[src/rtl/render_pkg.sv]
// Shared constants for the rectangle renderer: screen bounds, FSM encoding
// and the counter-width helper used by the top and the scan counter.
package render_pkg;

  localparam int SCREEN_W  = 160;
  localparam int SCREEN_H  = 120;

  localparam int DEF_X_W   = 8;
  localparam int DEF_Y_W   = 7;
  localparam int DEF_COL_W = 3;

  localparam logic [1:0] IDLE = 2'd0;
  localparam logic [1:0] DRAW = 2'd1;
  localparam logic [1:0] DONE = 2'd2;

  // A single-pixel dimension still needs a 1-bit counter.
  function automatic int cnt_w(input int n);
    return (n > 1) ? $clog2(n) : 1;
  endfunction

endpackage

[src/rtl/rect_scan_counter.sv]
// Raster counter over a BOX_W x BOX_H rectangle; cx runs fastest, and
// last flags the final pixel so the owner can leave the draw state.
module rect_scan_counter
  import render_pkg::*;
#(
  parameter int BOX_W = 4,
  parameter int BOX_H = 4,
  parameter int CX_W  = cnt_w(BOX_W),
  parameter int CY_W  = cnt_w(BOX_H)
) (
  input  logic            clk,
  input  logic            resetn,
  input  logic            clr,
  input  logic            en,
  output logic [CX_W-1:0] cx,
  output logic [CY_W-1:0] cy,
  output logic            last
);

  logic [CX_W-1:0] cx_q, cx_d;
  logic [CY_W-1:0] cy_q, cy_d;
  logic            cx_last;

  assign cx_last = (cx_q == CX_W'(BOX_W - 1));
  assign last    = cx_last && (cy_q == CY_W'(BOX_H - 1));

  // Both counters return to zero after the last pixel so the next box
  // starts clean even when BOX_H is not a power of two.
  always_comb begin
    cx_d = cx_q;
    cy_d = cy_q;
    if (clr) begin
      cx_d = '0;
      cy_d = '0;
    end else if (en) begin
      if (cx_last) begin
        cx_d = '0;
        cy_d = last ? '0 : cy_q + CY_W'(1);
      end else begin
        cx_d = cx_q + CX_W'(1);
      end
    end
  end

  always_ff @(posedge clk or negedge resetn) begin
    if (!resetn) begin
      cx_q <= '0;
      cy_q <= '0;
    end else begin
      cx_q <= cx_d;
      cy_q <= cy_d;
    end
  end

  assign cx = cx_q;
  assign cy = cy_q;

endmodule

[src/rtl/render_rect_datapath.sv]
// Box drawing engine: latches an origin from the shared bus, then scans a
// fixed-size rectangle one pixel per clock with screen-edge clipping.
module render_rect_datapath
  import render_pkg::*;
#(
  parameter int X_W   = DEF_X_W,
  parameter int Y_W   = DEF_Y_W,
  parameter int COL_W = DEF_COL_W,
  parameter int BOX_W = 4,
  parameter int BOX_H = 4
) (
  input  logic             clk,
  input  logic             resetn,
  input  logic [X_W-1:0]   data_in,
  input  logic [COL_W-1:0] colour_in,
  input  logic             ld_x,
  input  logic             ld_y,
  input  logic             start_count,
  output logic [X_W-1:0]   x_out,
  output logic [Y_W-1:0]   y_out,
  output logic [COL_W-1:0] colour_out,
  output logic             plot,
  output logic             busy,
  output logic             done
);

  localparam int CX_W = cnt_w(BOX_W);
  localparam int CY_W = cnt_w(BOX_H);
  localparam logic [X_W:0] SCR_W_L = (X_W + 1)'(SCREEN_W);
  localparam logic [Y_W:0] SCR_H_L = (Y_W + 1)'(SCREEN_H);

  logic [1:0]       state_q, state_d;
  logic [X_W-1:0]   reg_x_q;
  logic [Y_W-1:0]   reg_y_q;
  logic [X_W-1:0]   bx_q;
  logic [Y_W-1:0]   by_q;
  logic [COL_W-1:0] bc_q;

  logic [CX_W-1:0]  cx;
  logic [CY_W-1:0]  cy;
  logic             last_pix;
  logic             take_start;
  logic [X_W:0]     x_sum;
  logic [Y_W:0]     y_sum;

  assign take_start = (state_q == IDLE) && start_count;

  always_comb begin
    state_d = state_q;
    case (state_q)
      IDLE:    if (start_count) state_d = DRAW;
      DRAW:    if (last_pix)    state_d = DONE;
      DONE:                     state_d = IDLE;
      default:                  state_d = IDLE;
    endcase
  end

  // Origin registers load in any state; the working copies only change on
  // an accepted start, so a box in flight never sees a new origin.
  always_ff @(posedge clk or negedge resetn) begin
    if (!resetn) begin
      state_q <= IDLE;
      reg_x_q <= '0;
      reg_y_q <= '0;
      bx_q    <= '0;
      by_q    <= '0;
      bc_q    <= '0;
    end else begin
      state_q <= state_d;
      if (ld_x) reg_x_q <= data_in;
      if (ld_y) reg_y_q <= data_in[Y_W-1:0];
      if (take_start) begin
        bx_q <= reg_x_q;
        by_q <= reg_y_q;
        bc_q <= colour_in;
      end
    end
  end

  rect_scan_counter #(
    .BOX_W (BOX_W),
    .BOX_H (BOX_H),
    .CX_W  (CX_W),
    .CY_W  (CY_W)
  ) u_scan (
    .clk    (clk),
    .resetn (resetn),
    .clr    (take_start),
    .en     (state_q == DRAW),
    .cx     (cx),
    .cy     (cy),
    .last   (last_pix)
  );

  // One extra bit keeps a wrapped coordinate out of the visible window.
  assign x_sum = (X_W + 1)'(bx_q) + (X_W + 1)'(cx);
  assign y_sum = (Y_W + 1)'(by_q) + (Y_W + 1)'(cy);

  assign x_out      = x_sum[X_W-1:0];
  assign y_out      = y_sum[Y_W-1:0];
  assign colour_out = bc_q;
  assign plot       = (state_q == DRAW) && (x_sum < SCR_W_L) && (y_sum < SCR_H_L);
  assign busy       = (state_q != IDLE);
  assign done       = (state_q == DONE);

endmodule

[config.mk]
export PLATFORM = ihp-sg13g2
export DESIGN_NAME = render_rect_datapath
export DESIGN_NICKNAME = d
export VERILOG_FILES = /design/src/rtl/render_pkg.sv /design/src/rtl/rect_scan_counter.sv /design/src/rtl/render_rect_datapath.sv
export SDC_FILE = /design/constraint.sdc
export NUM_CORES = 1
export LEC_CHECK = 0
export CORE_MARGIN = 17
export CORE_UTILIZATION = 55
export CTS_BUF_LIST = sg13g2_buf_16
export DETAILED_ROUTE_END_ITERATION = 12
export DONT_BUFFER_PORTS = 1
export PLACE_DENSITY_LB_ADDON = 0.12
export SYNTH_ARGS = -nofsm -noshare
export SYNTH_HDL_FRONTEND = slang
export SYNTH_HIERARCHICAL = 1
export SYNTH_SLANG_ARGS = --single-unit
[constraint.sdc]
create_clock -name clk -period 2.5 [get_ports clk]
set_clock_uncertainty 0.05 [all_clocks]
set_input_delay 0.375 -clock clk [delete_from_list [all_inputs] [get_ports clk]]
set_output_delay 0.375 -clock clk [all_outputs]
set_load 0.1 [all_outputs]
### Yosys cells after proc, flatten, opt, wreduce, memory -nomap -nowiden

Index checks and enable logic that the tools add are counted.

| operators by class | value |
|---|---|
| add/subtract/negate cells | 4 |
| order comparisons | 2 |
| reductions and logical operators | 10 |
| eq/ne operators | 6 |
| mux-type cells | 10 |

Operators with widths:

| operator | count |
|---|---|
| $mux W2 | 9 |
| $add A8 B2 Y9 | 1 |
| $lt A9 B8 Y1 const B | 1 |
| $add A7 B2 Y8 | 1 |
| $lt A8 B7 Y1 const B | 1 |
| $eq A2 B2 Y1 const B | 3 |
| $reduce_bool A2 Y1 | 3 |
| $add A2 B1 Y2 const B | 2 |
| $logic_and A1 B1 Y1 | 4 |
| $ne A2 B2 Y1 const B | 2 |
| $pmux W2 S2 | 1 |
| $reduce_and A2 Y1 | 2 |
| $eq A2 B1 Y1 const B | 1 |
| $logic_not A2 Y1 | 1 |

| word-level totals | value |
|---|---|
| input port bits | 16 |
| logic and storage cells | 40 |
| register bits | 39 |

### Longest topological paths before layout

Gate-level depths: netlist of run 1.

| depth | value |
|---|---|
| depth in word-level cells | 6 |
| depth in mapped cells | 5 |

### Cells and area by module

The synthesis of run 1 kept the hierarchy.

By module, submodules not included:

| module | sequential area each (µm²) | cells an instance | instances | area an instance (µm²) |
|---|---|---|---|---|
| render_rect_datapath | 1714.6 | 124 | 1 | 2932.0 |
| rect_scan_counter | 196.0 | 16 | 1 | 324.8 |

### Least setup slack after synthesis of run 1

OpenSTA, ideal clock, no wires.

| timing | value |
|---|---|
| path kind | reg2out |
| from | reg u_scan.cx_q[0], in the netlist u_scan/cx[0] |
| to | out plot |
| slack | 484 ps |
| arrival time | 1591 ps |
| cell stages (with the launch flop) | 5 |
| buffers on the path | 0 |
| cell sequence | dfrbpq_1 a21o_1 a22oi_1 nand3_1 a221oi_1 |

| between the ends | value |
|---|---|
| word-level cells in the longest chain between the ends | 4 |

RTL lines:

| what | line | source |
|---|---|---|
| start: declaration | rect_scan_counter.sv:20 | `logic [CX_W-1:0] cx_q, cx_d;` |
| start signal: assignment | rect_scan_counter.sv:47 | `cx_q <= '0;` |
| start signal: assignment | rect_scan_counter.sv:50 | `cx_q <= cx_d;` |
| $add A8 B2 Y9 | render_rect_datapath.sv:96 | `assign x_sum = (X_W + 1)'(bx_q) + (X_W + 1)'(cx);` |
| $lt A9 B8 Y1 | render_rect_datapath.sv:102 | `assign plot = (state_q == DRAW) && (x_sum < SCR_W_L) && (y_sum < SCR_H_L);` |
| $logic_and A1 B1 Y1 (2 in a row) | render_rect_datapath.sv:102 |  |
| end: declaration | render_rect_datapath.sv:22 | `output logic plot,` |

No other way between the ends.

### Worst setup path in the final report of run 1

| timing | value |
|---|---|
| from | reg u_scan.cx_q[1], in the netlist u_scan/cx[1] |
| to | out x_out[7] |

| between the ends | value |
|---|---|
| word-level cells in the longest chain between the ends | 1 |

RTL lines:

| what | line | source |
|---|---|---|
| $add A8 B2 Y9 | render_rect_datapath.sv:96 |  |
| end: declaration | render_rect_datapath.sv:19 | `output logic [X_W-1:0] x_out,` |

No other way between the ends.

==> qor.yml, run 1 <==
cts_made_buffers: 9
cts_tree: "done"
crit_path_max_fanout: 7
start_util: 0.5942
crit_start: "u_scan/cx[1]"
crit_type: "reg2out"
setup_violations: 0
synth_fp_nets: 156
worstPathRequired_ns: 2.08
min-delay-path-class: "reg2reg"
finalNetCount: 184
seqCellArea_sq_mm: 0.001911
rrSetupSlack_ns: 0.91
cts_hold_buf: 0
tightest_slew_ns: 0.4493
dp_cells: 157
busiest_layer: "Metal2"
portBuffers: 0
die_w_um: 111.0
grt_max_degree: 40
antenna_found_initial: 0
drtIter0Drc: 52
grt.overflow.total: 0
timing.rr.start: "state_q[0]"
clk_latency_ns: 0.16
yosysWarnings: 4
slew_headroom: 0.8208
filler_cell_count: 238
worstSetupStartpointType: "register"
dr.pass1.iters: 4
hpwlAfterDp_um: 3715
worstPathArrival_ns: 1.44
ys_ff_latch: 39
setup_tns_ns: 0
well_tap_count: 0
hold_path.startpoint: "reg_x_q[2]"
drc_errors: 0
cts.clk_slew.worst_paths_ns: 0.02
netlist_area_sq_mm: 0.003257
final_common_cell: "dfrbpq_1"
critPathSlowestCell: "buf_1"
avgRoutedWirePerCell_um: 29.87
layout.cells.non_filler: 167
dieArea_sq_mm: 0.01231
critPathCaptureType: "output pin"
drive_gt1_frac: 0.06587
fin_crit_ns: 1.869
drv_fanout: 0
ctsResizeCount: 0
vias: 1059
grt_pass1_wl_um: 7941
grt_pass1_vias: 1118
grtUsageTotal: 0.06256
fin_crit_sh: 0.7476
cpPeakStageDelay_ns: 0.39
path_cells: "and4_1, a22oi_1, nor3_1, xor2_1, buf_1"
core_sq_mm: 0.005481
cts_root_buffer: "buf_16"
clock_sinks: 39
io_pins: 37
ys_types: 25
use_metal2: 0.1740
n_antenna_cell: 0
drv_slew: 0
die_y_um: 111.0
hold_viol_final: 0
postCtsSetupBuffers: 0
synth_seq_area_share: 0.5866
avgSynthCellArea_sq_um: 23.26
drtAntennaViolNets: 0
area_growth_syn_to_layout_pct: 16.04
metal3_usage: 0.08744
drv_cap: 0
finalWirelength_um: 4988
clockBufferDepth: 2
mostFrequentLayoutCells: "dfrbpq_1 (39), mux2_1 (32), buf_1 (21)"
status: "finished clean"
avgViaCountPerCell: 6.341
fmax_mhz: 535.0
multi_input_area_sq_mm: 0.001270
htree_levels: 3
use_metal4: 0
syn_inst: 140
grt_setup_unrepaired: "false"
gp_congestion: 0.4787
num_rows: 19
[worst max-delay path, delay by kind of cell (launching register included)]
family | cells | cell delay [ns]
buffers and inverters | 1 | 0.39
and+or+nand+nor | 2 | 0.32
DFF | 1 | 0.26
xor gates and xnor gates | 1 | 0.16
AOI/OAI and AO/OA | 1 | 0.15
[layout make-up]
type | instances | area share
inverters | 6 | 0.008641
clock buffers | 9 | 0.1080
repair buffers | 21 | 0.04033
flip-flops and latches | 39 | 0.5055
multi-input cells | 91 | 0.3361
clock inverters | 1 | 0.001440
[cells by family after synthesis]
group	Yosys count	share of synthesized area
AND/OR/NAND/NOR	31	0.09137
XOR/XNOR	21	0.09360
AO/OA/AOI/OAI	6	0.02059
flip-flops	39	0.5866
multiplexers	33	0.1844
buffers and inverters	10	0.02340
[synth_stat cells, drive strengths merged]
| cell | instances | area (sq um) |
|---|---|---|
| dfrbpq | 39 | 1911 |
| mux2 | 33 | 600.6 |
| xnor2 | 12 | 174.2 |
| xor2 | 9 | 130.6 |
| nor2 | 7 | 50.80 |
| inv | 6 | 32.66 |
| buf | 4 | 43.55 |
| nand2 | 4 | 29.03 |
| and3 | 3 | 38.10 |
| nand3 | 3 | 27.22 |
| or2 | 3 | 27.22 |
| a22oi | 2 | 21.70 |
| and4 | 2 | 29.03 |
| nand2b | 2 | 18.14 |
| nand4 | 2 | 21.77 |
| nor3 | 2 | 25.40 |
| o21ai | 2 | 18.14 |
| a21o | 1 | 12.70 |
| a221oi | 1 | 14.52 |
| and2 | 1 | 9.072 |
| nand3b | 1 | 12.70 |
| nor2b | 1 | 9.072 |
[sequential cells by signal, summed over array words and instances, names as in the netlist]
signal,flops
bx_q,8
reg_x_q,8
by_q,7
reg_y_q,7
colour_out,3
state_q,2
u_scan/cx,2
u_scan/cy,2
[routing by layer]
layer,part of all wire,wire (um),vias up
Metal4,0.012,61,0
Metal2,0.57,2858,479
Metal3,0.41,2067,12
Metal1,-,-,568
Metal5,0,0,-
[through the flow]
stage          worst slack [ns]  hold WS (ns)  utilization  cell area (sq um)
6_report                 0.6309        0.2602       0.6895               3779
5_1_grt                  0.5381        0.2602       0.6895               3779
4_1_cts                  0.6255        0.2622       0.6895               3779
3_5_place_dp             0.8147        0.2560       0.6140               3366
3_3_place_gp             0.8909        0.2554       0.6140               3366
2_1_floorplan            0.4835        0.2486            -               3257
[worst paths after layout]
| check | end | cells after the start |
|---|---|---|
| max | x_out[7] | 5 |
| min | bx_q[2] | 1 |
| max reg2reg | bx_q[6] | 5 |
| min reg2reg | bx_q[2] | 1 |
| max in group asynchronous | u_scan/cx[0] | 0 |
| min in group asynchronous | reg_y_q[6] | 0 |
Power of run 1 is left out: the tool's default activity adds up to more than one toggle a clock period on the data nets, which glitch-free logic cannot reach.
==> run 2, diff against run 1 <==
==> constraint.sdc (replaced) <==
create_clock -name clk -period 1.7 [get_ports clk]
set_clock_uncertainty 0.05 [all_clocks]
set_input_delay 0.255 -clock clk [delete_from_list [all_inputs] [get_ports clk]]
set_output_delay 0.255 -clock clk [all_outputs]
set_load 0.1 [all_outputs]
==> run 2 against run 1 <==
Core utilization grew 1.1 points. Critical path depth is the same. Register-to-register slack lost 0.33 ns. Count of clock-buffer cells in the layout is the same. Sequential share of layout area shrank 0.76 points. Routed wire length shrank 3.7%. Critical endpoint is now plot.
==> qor.yml, run 2 (synthesis gave the netlist of run 1 again) <==
cts_hold_buf: 0  # unchanged
cts_tree: "done"  # unchanged
final_area_sq_mm: 0.003841  # was 0.003779 sq mm
fin_crit_ns: 1.540
crit_start: "bx_q[0]"  # was u_scan/cx[1]
grt_setup_unrepaired: "false"  # unchanged
cpPeakStageDelay_ns: 0.25  # was 0.39 ns
cts_root_buffer: "buf_16"  # unchanged
dr.pass1.iters: 4  # unchanged
drtAntennaViolNets: 0  # unchanged
clockBufferDepth: 2  # unchanged
core_sq_mm: 0.005481  # unchanged
drc_errors: 0  # unchanged
io_pins: 37  # unchanged
dieArea_sq_mm: 0.01231  # unchanged
critPathCaptureType: "output pin"  # unchanged
vias: 1069  # was 1,059
grt_pass1_vias: 1199  # was 1,118
reg2reg_to: "bx_q[0]"  # was bx_q[6]
finalNetCount: 184  # unchanged
grt_pass1_wl_um: 7812  # was 7941 um
timing.rr.start: "state_q[0]"  # unchanged
drtIter0Drc: 48  # was 52
hold_viol_final: 0  # unchanged
grtUsageTotal: 0.06012  # was 0.06256
finalWirelength_um: 4804  # was 4988 um
fin_crit_sh: 0.9061
well_tap_count: 0  # unchanged
worstSetupStartpointType: "register"  # unchanged
min-delay-path-class: "in2async"  # was reg2reg
avgRoutedWirePerCell_um: 27.77  # was 29.87 um
fmax_mhz: 649.2
drv_cap: 0  # unchanged
crit_path_max_fanout: 5  # was 7
start_util: 0.5942  # unchanged
slew_headroom: 0.8252  # was 0.8208
postCtsSetupBuffers: 0  # unchanged
clk_latency_ns: 0.16  # about the same
portBuffers: 0  # unchanged
num_rows: 19  # unchanged
drv_fanout: 0  # unchanged
path_cells: "a21o_1, a22oi_1, nand3_1, a221oi_1, buf_2"  # was and4_1, a22oi_1, nor3_1, xor2_1, buf_1
grt_max_degree: 40  # unchanged
path_delay_family: "compound AO/OA/AOI/OAI gates"  # was buffers and inverters
area_growth_syn_to_layout_pct: 17.94  # was 16.04%
gp_congestion: 0.4750  # was 0.4787
worst-path-buf-inv: 1  # unchanged
avgViaCountPerCell: 6.179  # was 6.341
tightest_slew_ns: 0.4383  # was 0.4493 ns
cts_made_buffers: 9  # unchanged
status: "finished clean"  # unchanged
final_common_cell: "dfrbpq_1"  # unchanged
drv_slew: 0  # unchanged
n_antenna_cell: 0  # unchanged
htree_levels: 3  # unchanged
clock_sinks: 39  # unchanged
final_util: 0.7008  # was 0.6895
reg.largest.list: "bx_q: 8 flops, reg_x_q: 8 flops"  # unchanged
placed_cell_area_sq_mm: 0.003395  # was 0.003366 sq mm
die_y_um: 111.0  # unchanged
critPathSlowestCell: "buf_2"  # was buf_1
worstPathRequired_ns: 1.39  # was 2.08 ns
drive_gt1_frac: 0.1561  # was 0.06587
setup_violations: 0  # unchanged
ctsResizeCount: 0  # unchanged
die_w_um: 111.0  # unchanged
mostFrequentLayoutCells: "dfrbpq_1 (38), mux2_1 (32), buf_2 (15)"  # was dfrbpq_1 (39), mux2_1 (32), buf_1 (21)
rrSetupSlack_ns: 0.58  # was 0.91 ns
crit_type: "reg2out"  # unchanged
cts.clk_slew.worst_paths_ns: 0.02  # about the same
worstPathArrival_ns: 1.24  # was 1.44 ns
grt.overflow.total: 0  # unchanged
setup_tns_ns: 0  # unchanged
antenna_found_initial: 0  # unchanged
rr_worst_depth: 4  # was 5
hpwlAfterDp_um: 3583  # was 3715 um
holdWs_ns: 0.1448  # was 0.2602 ns
-- run 2: cell count changes in the layout (fill, tap and decap cells not counted), sizes merged --
| cell | delta |
|---|---|
| inv | +6 |
-- run 2: final cells by class --
cell class                 count  area [sq um]
sequential                    39          1912
clock buffer                   9         408.2
fill                         237          1640
multi-input combinational     91          1270
timing repair buffer          21         179.6
inverter                       6         32.66
clock inverter                 7         38.10
-- run 2: layer usage --
metal	GRT usage	vias up	routed length, um
Metal4	0	0	20
Metal1	-	575	-
Metal3	0.09507	10	2139
Metal2	0.1525	484	2644
Metal5	0	-	0
-- run 2: how the worst max path moves through the flow --
| stage | end | cells past startpoint |
|---|---|---|
| final | plot | 5 |
| after global routing | plot | 5 |
| after CTS | plot | 5 |
| after detailed placement | x_out[7] | 5 |
| after global placement | y_out[6] | 5 |
| after floorplan | plot | 4 |
-- run 2: per-stage QoR --
stage               worst slack (ns)  instances
floorplan                    -0.1555        140
global placement              0.3605        157
detailed placement            0.3277        157
CTS                           0.1507        173
global route                 0.04940        173
finish                        0.1596        173
Power of run 2 is left out for the same reason.
==> run 3, diff against run 2 <==
--- a/config.mk
+++ b/config.mk
@@ -5,12 +5,14 @@
 export SDC_FILE = /design/constraint.sdc
 export NUM_CORES = 1
 export LEC_CHECK = 0
+export CORE_ASPECT_RATIO = 1.25
 export CORE_MARGIN = 17
 export CORE_UTILIZATION = 55
 export CTS_BUF_LIST = sg13g2_buf_16
 export DETAILED_ROUTE_END_ITERATION = 12
 export DONT_BUFFER_PORTS = 1
 export PLACE_DENSITY_LB_ADDON = 0.12
+export RECOVER_POWER = 50
 export SYNTH_ARGS = -nofsm -noshare
 export SYNTH_HDL_FRONTEND = slang
 export SYNTH_HIERARCHICAL = 1
==> run 3 against run 2 <==
Routed wire length grew 3.1%. Register-to-register slack gained 0.05 ns. Final cell count grew 0.58%. Count of clock-buffer cells in the layout is the same. Final area grew 0.19%. Via count shrank 2.7%. Global-route usage is essentially flat. Setup slack lost 0.0049 ns. Non-clock buffer count grew 1. Sequential share of layout area shrank 0.094 points. Hold slack gained 0.0012 ns. First-iteration DRC count shrank 21%. Largest cell class unchanged.
==> qor.yml, run 3 (synthesis gave the netlist of run 1 again) <==
area_growth_syn_to_layout_pct: 18.16  # was 17.94%
worstPathRequired_ns: 1.39  # about the same
antenna_found_initial: 0  # unchanged
cts_made_buffers: 9  # unchanged
dr.pass1.iters: 3  # was 4
grt.overflow.total: 0  # unchanged
avgViaCountPerCell: 5.977  # was 6.179
worstSetupStartpointType: "register"  # unchanged
drv_cap: 0  # unchanged
slew_headroom: 0.8234  # was 0.8252
finalNetCount: 185  # was 184
drv_fanout: 0  # unchanged
reg.largest.list: "bx_q: 8 flops, reg_x_q: 8 flops"  # unchanged
grt_pass1_wl_um: 7804  # was 7812 um
worst-path-buf-inv: 1  # unchanged
clk_latency_ns: 0.16  # about the same
status: "finished clean"  # unchanged
finalWirelength_um: 4954  # was 4804 um
drc_errors: 0  # unchanged
n_antenna_cell: 0  # unchanged
portBuffers: 0  # unchanged
well_tap_count: 0  # unchanged
cpPeakStageDelay_ns: 0.25  # about the same
io_pins: 37  # unchanged
postCtsSetupBuffers: 0  # unchanged
hpwlAfterDp_um: 3600  # was 3583 um
avgRoutedWirePerCell_um: 28.47  # was 27.77 um
core_sq_mm: 0.005668  # was 0.005481 sq mm
htree_levels: 3  # unchanged
mostFrequentLayoutCells: "dfrbpq_1 (38), mux2_1 (32), buf_2 (15)"  # unchanged
drive_gt1_frac: 0.1552  # was 0.1561
start_util: 0.5746  # was 0.5942
min-delay-path-class: "in2async"  # unchanged
drtAntennaViolNets: 0  # unchanged
cts_hold_buf: 0  # unchanged
clock_sinks: 39  # unchanged
dp_cells: 158  # was 157
critPathSlowestCell: "buf_2"  # unchanged
final_common_cell: "dfrbpq_1"  # unchanged
crit_type: "reg2out"  # unchanged
layout.cells.non_filler: 174  # was 173
grt_setup_unrepaired: "false"  # unchanged
metal3WireLength_um: 1800  # was 2139 um
cts_tree: "done"  # unchanged
dieArea_sq_mm: 0.01234  # was 0.01231 sq mm
vias: 1040  # was 1,069
fin_crit_ns: 1.545  # was 1.540 ns
cts.clk_slew.worst_paths_ns: 0.02  # about the same
critPathCaptureType: "output pin"  # unchanged
worstPathArrival_ns: 1.24  # about the same
hold_viol_final: 0  # unchanged
grt_max_degree: 40  # unchanged
ctsResizeCount: 0  # unchanged
path_cells: "a21o_1, a22oi_1, nand3_1, a221oi_1, buf_2"  # unchanged
num_rows: 22  # was 19
clockBufferDepth: 2  # unchanged
grt_pass1_vias: 1117  # was 1,199
fmax_mhz: 647.2  # was 649.2 MHz
grtUsageTotal: 0.06031  # was 0.06012
cts_root_buffer: "buf_16"  # unchanged
gp_congestion: 0.4738  # was 0.4750
fin_crit_sh: 0.9090  # was 0.9061
tightest_slew_ns: 0.4429  # was 0.4383 ns
metal2_length_um: 3079  # was 2644 um
die_w_um: 102.8  # was 111.0 um
die_y_um: 120.0  # was 111.0 um
drtIter0Drc: 38  # was 48
drv_slew: 0  # unchanged
wl_metal4_um: 75  # was 20 um
crit_path_max_fanout: 5  # unchanged
setup_violations: 0  # unchanged
path_delay_family: "compound AO/OA/AOI/OAI gates"  # unchanged
## run 3: cell types whose count changed in the layout (fill, tap and decap cells not counted), sizes merged
cell	before	now
buf	30	31
## run 3: area by class of cell
type | instances | area [sq um]
clock buffers | 9 | 408.2
clock inverters | 7 | 38.10
fillers | 251 | 1820
inverters | 6 | 32.66
multi-input cells | 91 | 1270
flip-flops and latches | 39 | 1912
repair buffers | 22 | 186.9
## run 3: final timing paths
check | startpoint | to | slack, ns | depth (start not counted)
worst max-delay path | bx_q[0] | plot | 0.15 | 5
min in group clk | data_in[2] | reg_x_q[2] | 0.18 | 1
worst min-delay path | resetn | reg_x_q[6] | 0.15 | 0
max in group asynchronous | resetn | colour_out[0] | 1.43 | 0
worst min register to register | reg_x_q[5] | bx_q[5] | 0.26 | 1
worst max register to register | state_q[0] | colour_out[1] | 0.63 | 4
## run 3: stage by stage
| stage | instance area, sq um | setup WS [ns] | util | TNS [ns] | hold WS, ns |
|---|---|---|---|---|---|
| global route | 3848 | 0.05989 | 0.6789 | 0 | 0.1406 |
| finish | 3848 | 0.1548 | 0.6789 | 0 | 0.1460 |
| global placement | 3402 | 0.3508 | 0.6002 | 0 | 0.2566 |
| CTS | 3848 | 0.1432 | 0.6789 | 0 | 0.1472 |
| floorplan | 3259 | -0.1555 | - | -0.1555 | 0.2486 |
| detailed placement | 3402 | 0.3243 | 0.6002 | 0 | 0.2593 |
## run 3: worst reg2reg max path, stage by stage, from the launching register on
cell and delay [ns]:
dfrbpq_1 0.19, or2_1 0.10, or2_1 0.19, buf_1 0.21, mux2_1 0.20
## run 3: routing by layer
| layer | GRT usage | share of wire |
|---|---|---|
| Metal5 | 0 | 0 |
| Metal3 | 0.07764 | 0.36 |
| Metal4 | 0 | 0.015 |
| Metal2 | 0.1790 | 0.62 |
Power of run 3 is left out for the same reason.
